File: src/rtl/atm_pkg.sv
// rtl/atm_pkg.sv - shared ATM types and constants for the vault arbiter and terminal FSMs
package atm_pkg;

  typedef enum logic [1:0] {
    ST_IDLE     = 2'd0,
    ST_CHECK    = 2'd1,
    ST_DISPENSE = 2'd2,
    ST_DONE     = 2'd3
  } atm_state_t;

  localparam int          AMT_W_DEF      = 16;
  localparam logic [15:0] VAULT_INIT_DEF = 16'd10000;

  // Terminal-side constants kept here so every terminal FSM agrees on them.
  localparam logic [15:0] PIN_CODE   = 16'd1234;
  localparam logic [15:0] AMOUNT_MAX = 16'd5000;

endpackage

File: src/rtl/rr_arbiter.sv
// rtl/rr_arbiter.sv - combinational round-robin picker, search starts just after last
module rr_arbiter #(
  parameter int N_REQ = 4,
  parameter int IDX_W = 2
) (
  input  logic [N_REQ-1:0] req,
  input  logic [IDX_W-1:0] last,
  output logic [N_REQ-1:0] win,
  output logic [IDX_W-1:0] win_idx,
  output logic             win_valid
);

  // Offset N_REQ wraps back to last itself, so a lone requester can win again.
  always_comb begin
    win       = '0;
    win_idx   = '0;
    win_valid = 1'b0;
    for (int off = 1; off <= N_REQ; off++) begin
      if (!win_valid && req[(int'(last) + off) % N_REQ]) begin
        win_valid                          = 1'b1;
        win_idx                            = IDX_W'((int'(last) + off) % N_REQ);
        win[(int'(last) + off) % N_REQ]    = 1'b1;
      end
    end
  end

endmodule

File: src/rtl/atm_vault_arbiter.sv
// rtl/atm_vault_arbiter.sv - shares one cash vault between N_REQ terminals; ATM_TXN_COUNT_EN adds txn/reject counters
module atm_vault_arbiter
  import atm_pkg::*;
#(
  parameter int               N_REQ       = 4,
  parameter int               AMT_W       = AMT_W_DEF,
  parameter logic [AMT_W-1:0] VAULT_INIT  = AMT_W'(VAULT_INIT_DEF),
  parameter int               DISP_CYCLES = 4
) (
  input  logic                     clock,
  input  logic                     reset,
  input  logic [N_REQ-1:0]         req,
  input  logic [N_REQ*AMT_W-1:0]   amount,
  input  logic                     refill,
  input  logic [AMT_W-1:0]         refill_amount,
  output logic [N_REQ-1:0]         grant,
  output logic [$clog2(N_REQ)-1:0] grant_id,
  output logic                     busy,
  output logic                     dispense,
  output logic                     done,
  output logic                     approved,
  output logic [AMT_W-1:0]         vault_balance
`ifdef ATM_TXN_COUNT_EN
  ,
  output logic [15:0]              txn_count,
  output logic [15:0]              reject_count
`endif
);

  localparam int IDX_W = $clog2(N_REQ);
  localparam int CNT_W = $clog2(DISP_CYCLES + 1);

  atm_state_t       state, state_n;
  logic [N_REQ-1:0] grant_q, grant_n;
  logic [IDX_W-1:0] id_q, id_n;
  logic [IDX_W-1:0] last_q, last_n;
  logic [AMT_W-1:0] amt_q, amt_n;
  logic             appr_q, appr_n;
  logic [CNT_W-1:0] cnt_q, cnt_n;
  logic [AMT_W-1:0] bal_q, bal_n;
  logic [AMT_W-1:0] debit;
  logic [AMT_W:0]   bal_sum;

  logic [N_REQ-1:0] win;
  logic [IDX_W-1:0] win_idx;
  logic             win_valid;

  rr_arbiter #(
    .N_REQ (N_REQ),
    .IDX_W (IDX_W)
  ) u_rr_arbiter (
    .req       (req),
    .last      (last_q),
    .win       (win),
    .win_idx   (win_idx),
    .win_valid (win_valid)
  );

  always_ff @(posedge clock) begin
    if (!reset) begin
      state   <= ST_IDLE;
      grant_q <= '0;
      id_q    <= '0;
      last_q  <= IDX_W'(N_REQ - 1);
      amt_q   <= '0;
      appr_q  <= 1'b0;
      cnt_q   <= '0;
      bal_q   <= VAULT_INIT;
    end else begin
      state   <= state_n;
      grant_q <= grant_n;
      id_q    <= id_n;
      last_q  <= last_n;
      amt_q   <= amt_n;
      appr_q  <= appr_n;
      cnt_q   <= cnt_n;
      bal_q   <= bal_n;
    end
  end

  always_comb begin
    state_n = state;
    grant_n = grant_q;
    id_n    = id_q;
    last_n  = last_q;
    amt_n   = amt_q;
    appr_n  = appr_q;
    cnt_n   = cnt_q;
    debit   = '0;
    case (state)
      ST_IDLE: begin
        grant_n = '0;
        appr_n  = 1'b0;
        if (win_valid) begin
          grant_n = win;
          id_n    = win_idx;
          amt_n   = amount[int'(win_idx)*AMT_W +: AMT_W];
          state_n = ST_CHECK;
        end
      end
      ST_CHECK: begin
        // Compares against the registered balance, so a same-cycle refill is not counted.
        if (amt_q == '0 || amt_q > bal_q) begin
          appr_n  = 1'b0;
          state_n = ST_DONE;
        end else begin
          cnt_n   = CNT_W'(DISP_CYCLES);
          state_n = ST_DISPENSE;
        end
      end
      ST_DISPENSE: begin
        cnt_n = cnt_q - CNT_W'(1);
        if (cnt_q == CNT_W'(1)) begin
          debit   = amt_q;
          appr_n  = 1'b1;
          state_n = ST_DONE;
        end
      end
      ST_DONE: begin
        last_n  = id_q;
        grant_n = '0;
        appr_n  = 1'b0;
        state_n = ST_IDLE;
      end
      default: state_n = ST_IDLE;
    endcase
  end

  // One extra bit holds the carry; debit never exceeds the balance.
  always_comb begin
    bal_sum = {1'b0, bal_q} - {1'b0, debit}
            + (refill ? {1'b0, refill_amount} : {(AMT_W+1){1'b0}});
    bal_n   = bal_sum[AMT_W] ? {AMT_W{1'b1}} : bal_sum[AMT_W-1:0];
  end

  assign grant         = grant_q;
  assign grant_id      = id_q;
  assign busy          = (state != ST_IDLE);
  assign dispense      = (state == ST_DISPENSE);
  assign done          = (state == ST_DONE);
  assign approved      = appr_q;
  assign vault_balance = bal_q;

`ifdef ATM_TXN_COUNT_EN
  always_ff @(posedge clock) begin
    if (!reset) begin
      txn_count    <= '0;
      reject_count <= '0;
    end else if (state == ST_DONE) begin
      if (appr_q) txn_count    <= txn_count + 16'd1;
      else        reject_count <= reject_count + 16'd1;
    end
  end
`endif

endmodule
File: config.mk
export PLATFORM = asap7
export DESIGN_NAME = atm_vault_arbiter
export DESIGN_NICKNAME = d
export VERILOG_FILES = /design/src/rtl/atm_pkg.sv /design/src/rtl/rr_arbiter.sv /design/src/rtl/atm_vault_arbiter.sv
export SDC_FILE = /design/constraint.sdc
export NUM_CORES = 1
export LEC_CHECK = 0
export ABC_AREA = 1
export BUFFER_PORTS_ARGS = -buffer_cell BUFx3_ASAP7_75t_R
export CAP_MARGIN = 10
export CORE_ASPECT_RATIO = 1.1
export CORE_MARGIN = 0.5
export CORE_UTILIZATION = 25
export CORNER = WC
export CTS_CLUSTER_SIZE = 28
export DETAILED_ROUTE_END_ITERATION = 10
export PLACE_DENSITY = 0.52
export SLEW_MARGIN = 20
export SYNTH_ARGS = -nofsm -noshare
export SYNTH_HDL_FRONTEND = slang
export SYNTH_SLANG_ARGS = --single-unit
export TNS_END_PERCENT = 1
File: constraint.sdc
# times in ps, capacitances in fF
create_clock -name clock -period 770 [get_ports clock]
set_input_delay 231 -clock clock [delete_from_list [all_inputs] [get_ports clock]]
set_output_delay 231 -clock clock [all_outputs]
set_load 10 [all_outputs]
==> results of run 1 <==
sequential cells by signal (all words and copies together), names as in the netlist:
name and count:
approved 1, last_q 2, cnt_q 3, grant_id 2, vault_balance 16, grant 4
state 2, amt_q 16
through the flow:
stage          TNS [ps]  area [sq um]  std cells  worst slack [ps]  power (W)
3_5_place_dp       -330          90.2        947             -27.2   0.000712
3_3_place_gp       -222          90.2        947             -18.6   0.000711
5_1_grt               0          91.6        959              2.90   0.000780
6_report              0          91.6        959              39.4   0.000740
4_1_cts               0          91.1        956              12.2   0.000746
2_1_floorplan      -721          75.6        688             -56.1   0.000615
cell usage in the layout, fill, tap and decap left out, types with 23 or more instances in the layout:
master    instances
BUFx3           116
INVx1           107
AOI21x1          80
NAND2x1          73
NOR2x1           63
AND2x2           51
DFFHQNx1         46
OAI21x1          44
BUFx2            36
OR3x1            26
OA21x2           23
AO21x1           23
worst paths after layout:
check,start,to,depth (start not counted)
worst min-delay path,approved,approved,3
worst min register to register,approved,approved,3
worst max-delay path,state[0],vault_balance[14],16
worst max register to register,state[0],vault_balance[14],16
power groups by stage:
stage / clock network, W / logic (W) / registers, W
floorplan: 0 / 0.000491 / 0.000125
detailed placement: 0 / 0.000577 / 0.000134
global placement: 0 / 0.000577 / 0.000134
CTS: 0.0000347 / 0.000580 / 0.000131
global route: 0.0000366 / 0.000609 / 0.000134
finish: 0.0000340 / 0.000574 / 0.000131
layer usage:
layer / vias to the layer above / GRT usage / part of all wire
M1: 2427 / - / -
M6: 0 / 0 / 0
M3: 222 / 0.134 / 0.48
M5: 0 / 0.0124 / 0.022
M2: 3072 / 0.159 / 0.43
M7: - / 0 / 0
M4: 53 / 0.0199 / 0.063
worst max-delay path: cells and delay by family, from the launching register on:
kind | cells | cell delay (ps)
buf+inv | 4 | 151
xor+xnor | 1 | 53
compound gates | 5 | 140
flops | 1 | 93
fa+ha+maj | 2 | 138
simple gates | 4 | 132
kinds of logic (layout without fill, tap and decap cells):
group	after synthesis	in the layout	share of synthesized area
fa+ha+maj	23	23	0.0555
buf+inv	140	276	0.0946
compound gates	182	182	0.272
simple gates	263	264	0.327
flops	46	46	0.178
xor+xnor	34	34	0.0724
repair_timing:
| item | in CTS | in global routing |
|---|---|---|
| setup buffers | 1 | 2 |
| setup endpoints to repair | 2 | 16 |
| gates cloned | 0 | 1 |
| resized for setup | 0 | 4 |
| pin swaps | 0 | 1 |
area by class of cell:
class	count	area, sq um	area share
tap	134	3.91	0.0427
clock inverter	1	0.102	0.00111
timing repair buffer	154	13.1	0.143
sequential	46	13.4	0.146
inverter	114	5.10	0.0557
multi-input combinational	503	55.2	0.603
clock buffer	7	0.744	0.00812
==> metrics.cfg, run 1 <==
[drt]
wl_m2_um = 780
wl_m4_um = 113
dr.pass1.iters = 4
postRouteAntennaNets = 0
wl_per_cell_um = 1.88
viasPerCell = 6.02
vias = 5774
dr.first_iter.drc_count = 76
wl_um = 1800
wl_m3_um = 869
drc = 0

[cells_and_area]
n_antenna_cell = 0
fill_cells = 1467
layout-drive-gt1-share = 0.377
fin_nets = 927
fin_util = 0.307
syn_to_final_growth_pct = 21.6

[floorplan]
core_sq_um = 298
start_util = 0.253
die_w_um = 17.6
rows = 67
ios = 113
dieArea_sq_um = 337
die_h_um = 19.2

[clocking]
path_clk_slew_ps = 42
cts_sinks = 46
numCtsBuffers = 5
clock-root-buffer = BUFx4
cts_tree = built
htree_levels = 2
clk_path_buf_depth = 2
cts_hold_buffers = 0
clk_latency_ps = 88

[power]
p_per_area_nw_per_um2 = 8080
p_seq_frac = 0.178
ir_drop_mv = 2.18
internal-power_w = 0.000363
p_clk_frac = 0.046
switching_share = 0.508
pwr-share-comb = 0.776
switchingPower_w = 0.000376
p_leak_nw = 1010

[synth]
synthArstFlopShare = 0
syn_nets = 791
synth_commonest_cells = INVx1 (112), AOI21x1 (80), NAND2x1 (73)
syn_avg_cell_area_sq_um = 0.109
synth_cell_type_count = 32
yosysMostFrequentCell = INVx1
synth_seq_cells = 46
netlist_area_sq_um = 75.3
netlist_instances = 688
synth.top_cell.area_share = 0.178
synth.area.top_cells = DFFHQNx1 (18%), AOI21x1 (12%), NAND2x1 (8.5%), NOR2x1 (7.5%), OAI21x1 (6.8%)
synth_flop_cell = DFFHQNx1
synth.largest_area_cell = DFFHQNx1
ys_warn_count = 1
yosysSeqAreaShare = 0.178

[sta]
period_share = 0.949
drv_slew = 0
clock.fmax_ghz = 1.37
fin_crit_ps = 731
tightest_slew_ps = 185
hold_slack_ps = 102
hold_viol_final = 0
slew_headroom = 0.421
rsz0062_at_grt = false
setup_violations = 0
finClkSkew_ps = 6.74

[setup_path]
worstSetupEndpointType = flip-flop
r2r_setup_slack_ps = 39
slowest_delay_ps = 98
criticalPathCategory = flip-flop to flip-flop
path_cells = INVx2 > NOR2x2 > INVx3 > NOR2x2 > AND2x2 > FAx1 > BUFx2 > NAND2x1 > MAJx2 > OA21x2 > OAI21x1 > BUFx3 > AOI21x1 > OA21x2 > XNOR2x2 > AOI21x1
required_ps = 835
crit_slowest_cell = FAx1
cp_max_fo = 8
cp-start-kind = flip-flop
critPathArrivalTime_ps = 796

[placed_design]
place.gp.congestion = 0.553
portBuffers = 112
post-dp-hpwl_um = 1540

[run]
cap_violations = 0

[global_route]
grt_max_degree = 33
gr-total-overflow = 0
grtUsageTotal = 0.0672
first_global_vias = 5655
grt_pass1_wl_um = 2880

[worst_hold_path]
hp-class = flip-flop to flip-flop

[outcome]
status = complete, no violations

Note: power is estimated with default switching activity, not from simulation.
==> run 2, diff against run 1 <==
- CORE_ASPECT_RATIO: 1.1 -> not set
==> run 2 against run 1 <==
Clock-buffer cell count unchanged. Sequential power about the same. Critical path depth up 1. Worst hold slack worse by 4.9 ps. Clock power down 6%. Register-to-register slack worse by 7 ps. Final area up 0.18%. Flip-flop and latch count unchanged. Combinational power about the same. Via count up 2.6%. Sequential share of layout area about the same. Utilization about the same.
==> metrics.cfg, run 2 (synthesis gave the netlist of run 1 again) <==
[placed_design]
post-dp-hpwl_um = 1570  ; was 1540 um
portBuffers = 112  ; unchanged
place.gp.congestion = 0.555  ; was 0.553
post-place-ws_ps = -18.3  ; was -27.2 ps

[floorplan]
die_h_um = 18.4  ; was 19.2 um
start_util = 0.252  ; was 0.253
core_sq_um = 299  ; was 298 sq um
rows = 64  ; was 67
dieArea_sq_um = 337  ; about the same
ios = 113  ; unchanged
die_w_um = 18.4  ; was 17.6 um

[global_route]
gr-total-overflow = 0  ; unchanged
first_global_vias = 5611  ; was 5,655
grtUsageTotal = 0.0663  ; was 0.0672
grt_pass1_wl_um = 2860  ; was 2880 um
grt_max_degree = 29  ; was 33

[sta]
hold_viol_final = 0  ; unchanged
tightest_slew_ps = 190  ; was 185 ps
setup_violations = 0  ; unchanged
fin_crit_ps = 738  ; was 731 ps
rsz0062_at_grt = false  ; unchanged
slew_headroom = 0.406  ; was 0.421
final.setup.worst_slack_ps = 32.4  ; was 39.4 ps
finClkSkew_ps = 7.02  ; was 6.74 ps
clock.fmax_ghz = 1.36  ; was 1.37 GHz
drv_slew = 0  ; unchanged
period_share = 0.958  ; was 0.949

[setup_path]
reg2reg_from = cnt_q[0]  ; was state[0]
cp-start-kind = flip-flop  ; unchanged
critPathArrivalTime_ps = 800  ; was 796 ps
r2r-end = vault_balance[15]  ; was vault_balance[14]
criticalPathCategory = flip-flop to flip-flop  ; unchanged
required_ps = 832  ; was 835 ps
r2r_setup_slack_ps = 32  ; was 39 ps
cp_max_fo = 11  ; was 8
worstRegToRegCells = 17  ; was 16
worstSetupEndpointType = flip-flop  ; unchanged

[clocking]
clk_path_buf_depth = 2  ; unchanged
htree_levels = 2  ; unchanged
cts_sinks = 46  ; unchanged
clock-root-buffer = BUFx4  ; unchanged
numCtsBuffers = 5  ; unchanged
path_clk_slew_ps = 41  ; was 42 ps
clk_latency_ps = 86  ; was 88 ps
cts_tree = built  ; unchanged

[drt]
drc = 0  ; unchanged
postRouteAntennaNets = 0  ; unchanged
wl_per_cell_um = 1.90  ; was 1.88 um
viasPerCell = 6.17  ; was 6.02
vias = 5923  ; was 5,774
dr.first_iter.drc_count = 69  ; was 76
wl_um = 1820  ; was 1800 um
dr.pass1.iters = 4  ; unchanged

[power]
p_leak_nw = 1020  ; was 1010 nW
ir_drop_mv = 1.65  ; was 2.18 mV
p_per_area_nw_per_um2 = 8070  ; was 8080 nW/um^2

[run]
cap_violations = 0  ; unchanged

[outcome]
status = complete, no violations  ; unchanged

[cells_and_area]
final_common_cell = BUFx3  ; unchanged
syn_to_final_growth_pct = 21.8  ; was 21.6%
most-common-layout-cells = BUFx3 (116), INVx1 (107), AOI21x1 (80)  ; unchanged
layout-drive-gt1-share = 0.380  ; was 0.377
fin_nets = 934  ; was 927
n_antenna_cell = 0  ; unchanged
fin_util = 0.307  ; about the same

[worst_hold_path]
worstHoldStart = cnt_q[2]  ; was approved
holdPathEnd = cnt_q[2]  ; was approved
min_delay_path_depth = 1  ; was 3
hp-class = flip-flop to flip-flop  ; unchanged

==> run 2: where the power goes <==
part	internal, W	total, W	leakage, nW	switching [W]
registers	0.0000990	0.000131	134	0.0000319
logic	0.000251	0.000577	875	0.000326
clock network	0.0000129	0.0000321	13.2	0.0000193
total	0.000363	0.000741	1020	0.000377
==> run 2: worst max-delay path, stage by stage (launching register included) <==
cell and delay (ps):
DFFHQNx1 102, INVx2 27, NAND3x1 53, NOR2x1 59, BUFx2 46, NAND2x1 23
FAx1 92, XNOR2x2 66, NOR2x1 18, INVx1 23, NOR2x1 22, AND2x2 38
NAND2x1 22, AOI21x1 24, NOR2x1 23, BUFx6f 36, AOI21x1 18, AOI21x1 20
==> run 2: layout make-up <==
| class | count | area (sq um) |
|---|---|---|
| inverters | 114 | 5.10 |
| repair buffers | 161 | 13.6 |
| flip-flops and latches | 46 | 13.4 |
| well taps | 128 | 3.73 |
| clock buffers | 7 | 0.700 |
| multi-input cells | 503 | 55.1 |
| clock inverters | 1 | 0.117 |
| fillers | 1501 | 207 |
==> run 2: metal layers <==
metal / up-vias / routed length [um] / global-route usage
M1: 2442 / - / -
M2: 3169 / 813 / 0.162
M3: 259 / 840 / 0.126
M4: 53 / 137 / 0.0235
M5: 0 / 31 / 0.0107
M6: 0 / 0 / 0
M7: - / 0 / 0
==> run 2: worst max-delay path by stage <==
| stage | startpoint | endpoint | depth (start not counted) |
|---|---|---|---|
| 3_5_place_dp | refill | vault_balance[15] | 14 |
| 5_1_grt | cnt_q[0] | vault_balance[15] | 17 |
| 2_1_floorplan | state[0] | vault_balance[15] | 17 |
| 4_1_cts | state[1] | vault_balance[15] | 16 |
| 3_3_place_gp | refill | vault_balance[11] | 14 |
| 6_report | cnt_q[0] | vault_balance[15] | 17 |
==> run 2: repair_timing <==
action / CTS / global route
resized for setup: 0 / 3
hold buffers: 0 / 0
setup buffers: 0 / 6
endpoints found under the setup margin: 0 / 16
==> run 2: through the flow <==
step | hold slack [ps] | instances | cell area (sq um) | setup TNS (ps) | power [W]
6_report | 96.7 | 960 | 91.7 | 0 | 0.000741
3_3_place_gp | 93.6 | 945 | 90.3 | -369 | 0.000713
5_1_grt | 98.5 | 960 | 91.7 | 0 | 0.000776
3_5_place_dp | 95.0 | 945 | 90.3 | -208 | 0.000712
2_1_floorplan | 89.5 | 688 | 75.6 | -721 | 0.000615
4_1_cts | 95.2 | 953 | 91.1 | 0 | 0.000744
==> run 3, diff against run 2 <==
- ABC_AREA: 1 -> not set
==> run 3 against run 2 <==
Clock skew shrank 0.092 ps. Sequential power shrank 16%. Area after synthesis shrank 9.3%. Setup slack lost 12 ps. Non-clock buffer count grew 24. Worst hold slack lost 0.88 ps. Die area shrank 8.9%. Clock power grew 29%. Critical path type unchanged. Critical endpoint unchanged. Largest cell class unchanged.
==> metrics.cfg, run 3 <==
[sta]
final.setup.worst_slack_ps = 20.2  ; was 32.4 ps
finClkSkew_ps = 6.93  ; was 7.02 ps
hold_viol_final = 0  ; unchanged
setup_violations = 0  ; unchanged
rsz0062_at_grt = true  ; was false
drv_slew = 0  ; unchanged
clock.fmax_ghz = 1.33  ; was 1.36 GHz
slew_headroom = 0.419  ; was 0.406
setup_tns_ps = 0  ; unchanged
period_share = 0.974  ; was 0.958
tightest_slew_ps = 186  ; was 190 ps
fin_crit_ps = 750  ; was 738 ps

[placed_design]
place.gp.congestion = 0.568  ; was 0.555
post-place-ws_ps = -78.6  ; was -18.3 ps
post-dp-hpwl_um = 1390  ; was 1570 um
post-place-cells = 829  ; was 945
place_area_sq_um = 82.8  ; was 90.3 sq um
portBuffers = 112  ; unchanged

[drt]
dr.first_iter.drc_count = 125  ; was 69
top_layer = M5  ; unchanged
drc = 0  ; unchanged
wl_um = 1660  ; was 1820 um
postRouteAntennaNets = 0  ; unchanged
wl_m2_um = 732  ; was 813 um
wl_m4_um = 148  ; was 137 um
vias = 5456  ; was 5,923
wl_m3_um = 756  ; was 840 um
dr.pass1.iters = 4  ; unchanged
viasPerCell = 6.48  ; was 6.17
wl_per_cell_um = 1.98  ; was 1.90 um

[power]
ir_drop_mv = 2.98  ; was 1.65 mV
p_per_area_nw_per_um2 = 6820  ; was 8070 nW/um^2
p_leak_nw = 991  ; was 1020 nW
design_power_total_w = 0.000577  ; was 0.000741 W

[synth]
synthArstFlopShare = 0  ; unchanged
yosysMostFrequentCell = AND2x2  ; was INVx1
syn_nets = 673  ; was 791
synth_seq_cells = 46  ; unchanged
yosysSeqAreaShare = 0.196  ; was 0.178
synth_cell_type_count = 47  ; was 32
synth.area.top_cells = DFFHQNx1 (20%), AND2x2 (8.3%), OA21x2 (7.0%), AO21x1 (5.8%), NAND2x1 (5.6%)  ; was DFFHQNx1 (18%), AOI21x1 (12%), NAND2x1 (8.5%), NOR2x1 (7.5%), OAI21x1 (6.8%)
netlist_area_sq_um = 68.3  ; was 75.3 sq um
synth.largest_area_cell = DFFHQNx1  ; unchanged
netlist_instances = 570  ; was 688
ys_warn_count = 1  ; unchanged
synth_flop_cell = DFFHQNx1  ; unchanged
synth_commonest_cells = AND2x2 (65), INVx1 (51), OA21x2 (47)  ; was INVx1 (112), AOI21x1 (80), NAND2x1 (73)
syn_avg_cell_area_sq_um = 0.120  ; was 0.109 sq um
synth.top_cell.area_share = 0.196  ; was 0.178

[clocking]
clk_path_buf_depth = 2  ; unchanged
cts_tree = built  ; unchanged
clk_latency_ps = 86  ; about the same
cts_sinks = 46  ; unchanged
path_clk_slew_ps = 42  ; was 41 ps
clock-root-buffer = BUFx4  ; unchanged
cts_hold_buffers = 0  ; unchanged
numCtsBuffers = 5  ; unchanged
htree_levels = 2  ; unchanged

[setup_path]
cpMostUsedCell = OA21x2  ; was NOR2x1
crit_slowest_cell = FAx1  ; was DFFHQNx1
reg2reg_from = cnt_q[0]  ; unchanged
required_ps = 837  ; was 832 ps
cp-start-kind = flip-flop  ; unchanged
cp.buffers_inverters = 3  ; was 4
path_cells = INVx2 > AND4x1 > NAND2x1 > NOR2x1 > FAx1 > BUFx3 > BUFx2 > AOI22x1 > OR4x1 > AO21x1 > OA211x2 > OA21x2 > OA21x2 > XNOR2x2 > OA21x2  ; was INVx2 > NAND3x1 > NOR2x1 > BUFx2 > NAND2x1 > FAx1 > XNOR2x2 > NOR2x1 > INVx1 > NOR2x1 > AND2x2 > NAND2x1 > AOI21x1 > NOR2x1 > BUFx6f > AOI21x1 > AOI21x1
r2r_setup_slack_ps = 20  ; was 32 ps
critPathArrivalTime_ps = 817  ; was 800 ps
startpoint = cnt_q[0]  ; unchanged
cp_max_fo = 4  ; was 11
slowest_delay_ps = 97  ; was 102 ps
r2r-end = vault_balance[15]  ; unchanged
criticalPathCategory = flip-flop to flip-flop  ; unchanged
worstSetupEndpointType = flip-flop  ; unchanged
worstRegToRegCells = 15  ; was 17
path_delay_family = compound AO/OA/AOI/OAI gates  ; was simple AND/OR/NAND/NOR gates

[floorplan]
rows = 61  ; was 64
ios = 113  ; unchanged
start_util = 0.252  ; about the same
die_h_um = 17.5  ; was 18.4 um
core_sq_um = 271  ; was 299 sq um
die_w_um = 17.5  ; was 18.4 um
dieArea_sq_um = 307  ; was 337 sq um

[worst_hold_path]
hp-class = flip-flop to flip-flop  ; unchanged
worstHoldStart = grant_id[1]  ; was cnt_q[2]
min_delay_path_depth = 2  ; was 1
holdPathEnd = last_q[1]  ; was cnt_q[2]

[global_route]
grt_max_degree = 41  ; was 29
grt_pass1_wl_um = 2570  ; was 2860 um
first_global_vias = 5092  ; was 5,611
grtUsageTotal = 0.0648  ; was 0.0663
gr-total-overflow = 0  ; unchanged

[cells_and_area]
design_area_sq_um = 84.7  ; was 91.7 sq um
final_common_cell = BUFx3  ; unchanged
finalNonFillerCells = 842  ; was 960
layout-drive-gt1-share = 0.572  ; was 0.380
most-common-layout-cells = BUFx3 (117), BUFx2 (67), AND2x2 (65)  ; was BUFx3 (116), INVx1 (107), AOI21x1 (80)
syn_to_final_growth_pct = 24.1  ; was 21.8%
n_antenna_cell = 0  ; unchanged
fin_nets = 822  ; was 934

[run]
cap_violations = 0  ; unchanged

[outcome]
status = complete, no violations  ; unchanged

[run 3: cell count changes after synthesis, moves of 14 or more]
cell	delta
AOI21x1	-76
OAI21x1	-38
OA211x2	+24
OR3x1	-20
NOR2x1	-48
OA21x2	+24
AO21x1	+22
NAND2x1	-29
INVx1	-61
AND3x1	+14
[run 3: cell families after synthesis]
group / share of synthesized area
and+or+nand+nor: 0.246
AOI/OAI and AO/OA: 0.288
buffers and inverters: 0.0982
DFF: 0.196
xor gates and xnor gates: 0.0924
adders and majority gates: 0.0786
[run 3: routing by layer]
metal | up-vias | track usage
M5 | 0 | 0.00968
M7 | - | 0
M4 | 40 | 0.0263
M3 | 246 | 0.123
M6 | 0 | 0
M1 | 2216 | -
M2 | 2954 | 0.158
[run 3: metrics by stage]
stage          hold WS [ps]   util
5_1_grt                98.8  0.312
2_1_floorplan          93.1      -
4_1_cts                95.9  0.311
3_5_place_dp           95.6  0.305
3_3_place_gp           95.9  0.305
6_report               95.8  0.312
[run 3: timing repair]
item	in CTS	in global routing
setup endpoints to repair	1	11
cloned	0	1
pin swaps	1	8
gates resized for setup	0	1
setup buffers	1	3
[run 3: how the worst max path moves through the flow]
stage	end	slack, ps	cells after the start
global route	vault_balance[15]	-3	15
CTS	vault_balance[15]	6	13
detailed placement	vault_balance[2]	-79	12
finish	vault_balance[15]	20	15
floorplan	vault_balance[14]	-42	11
global placement	vault_balance[2]	-74	12
[run 3: where the power goes]
part	internal, W	switching, W	total [W]
Sequential	0.0000875	0.0000224	0.000110
Clock	0.0000209	0.0000204	0.0000413
Combinational	0.000223	0.000202	0.000426
Total	0.000331	0.000245	0.000577
[run 3: cell type report]
type	instances	area (sq um)
multi-input combinational	425	48.5
sequential	46	13.4
inverter	56	2.62
clock inverter	2	0.423
timing repair buffer	185	15.2
fill	1321	187
clock buffer	6	0.948
tap	122	3.56
[run 3: worst register-to-register path: cells and delay by family, from the launching register on]
kind	cells	stage delay, ps
buf+inv	3	94
xor+xnor	1	42
simple gates	4	202
fa+ha+maj	1	98
compound gates	6	203
flops	1	93
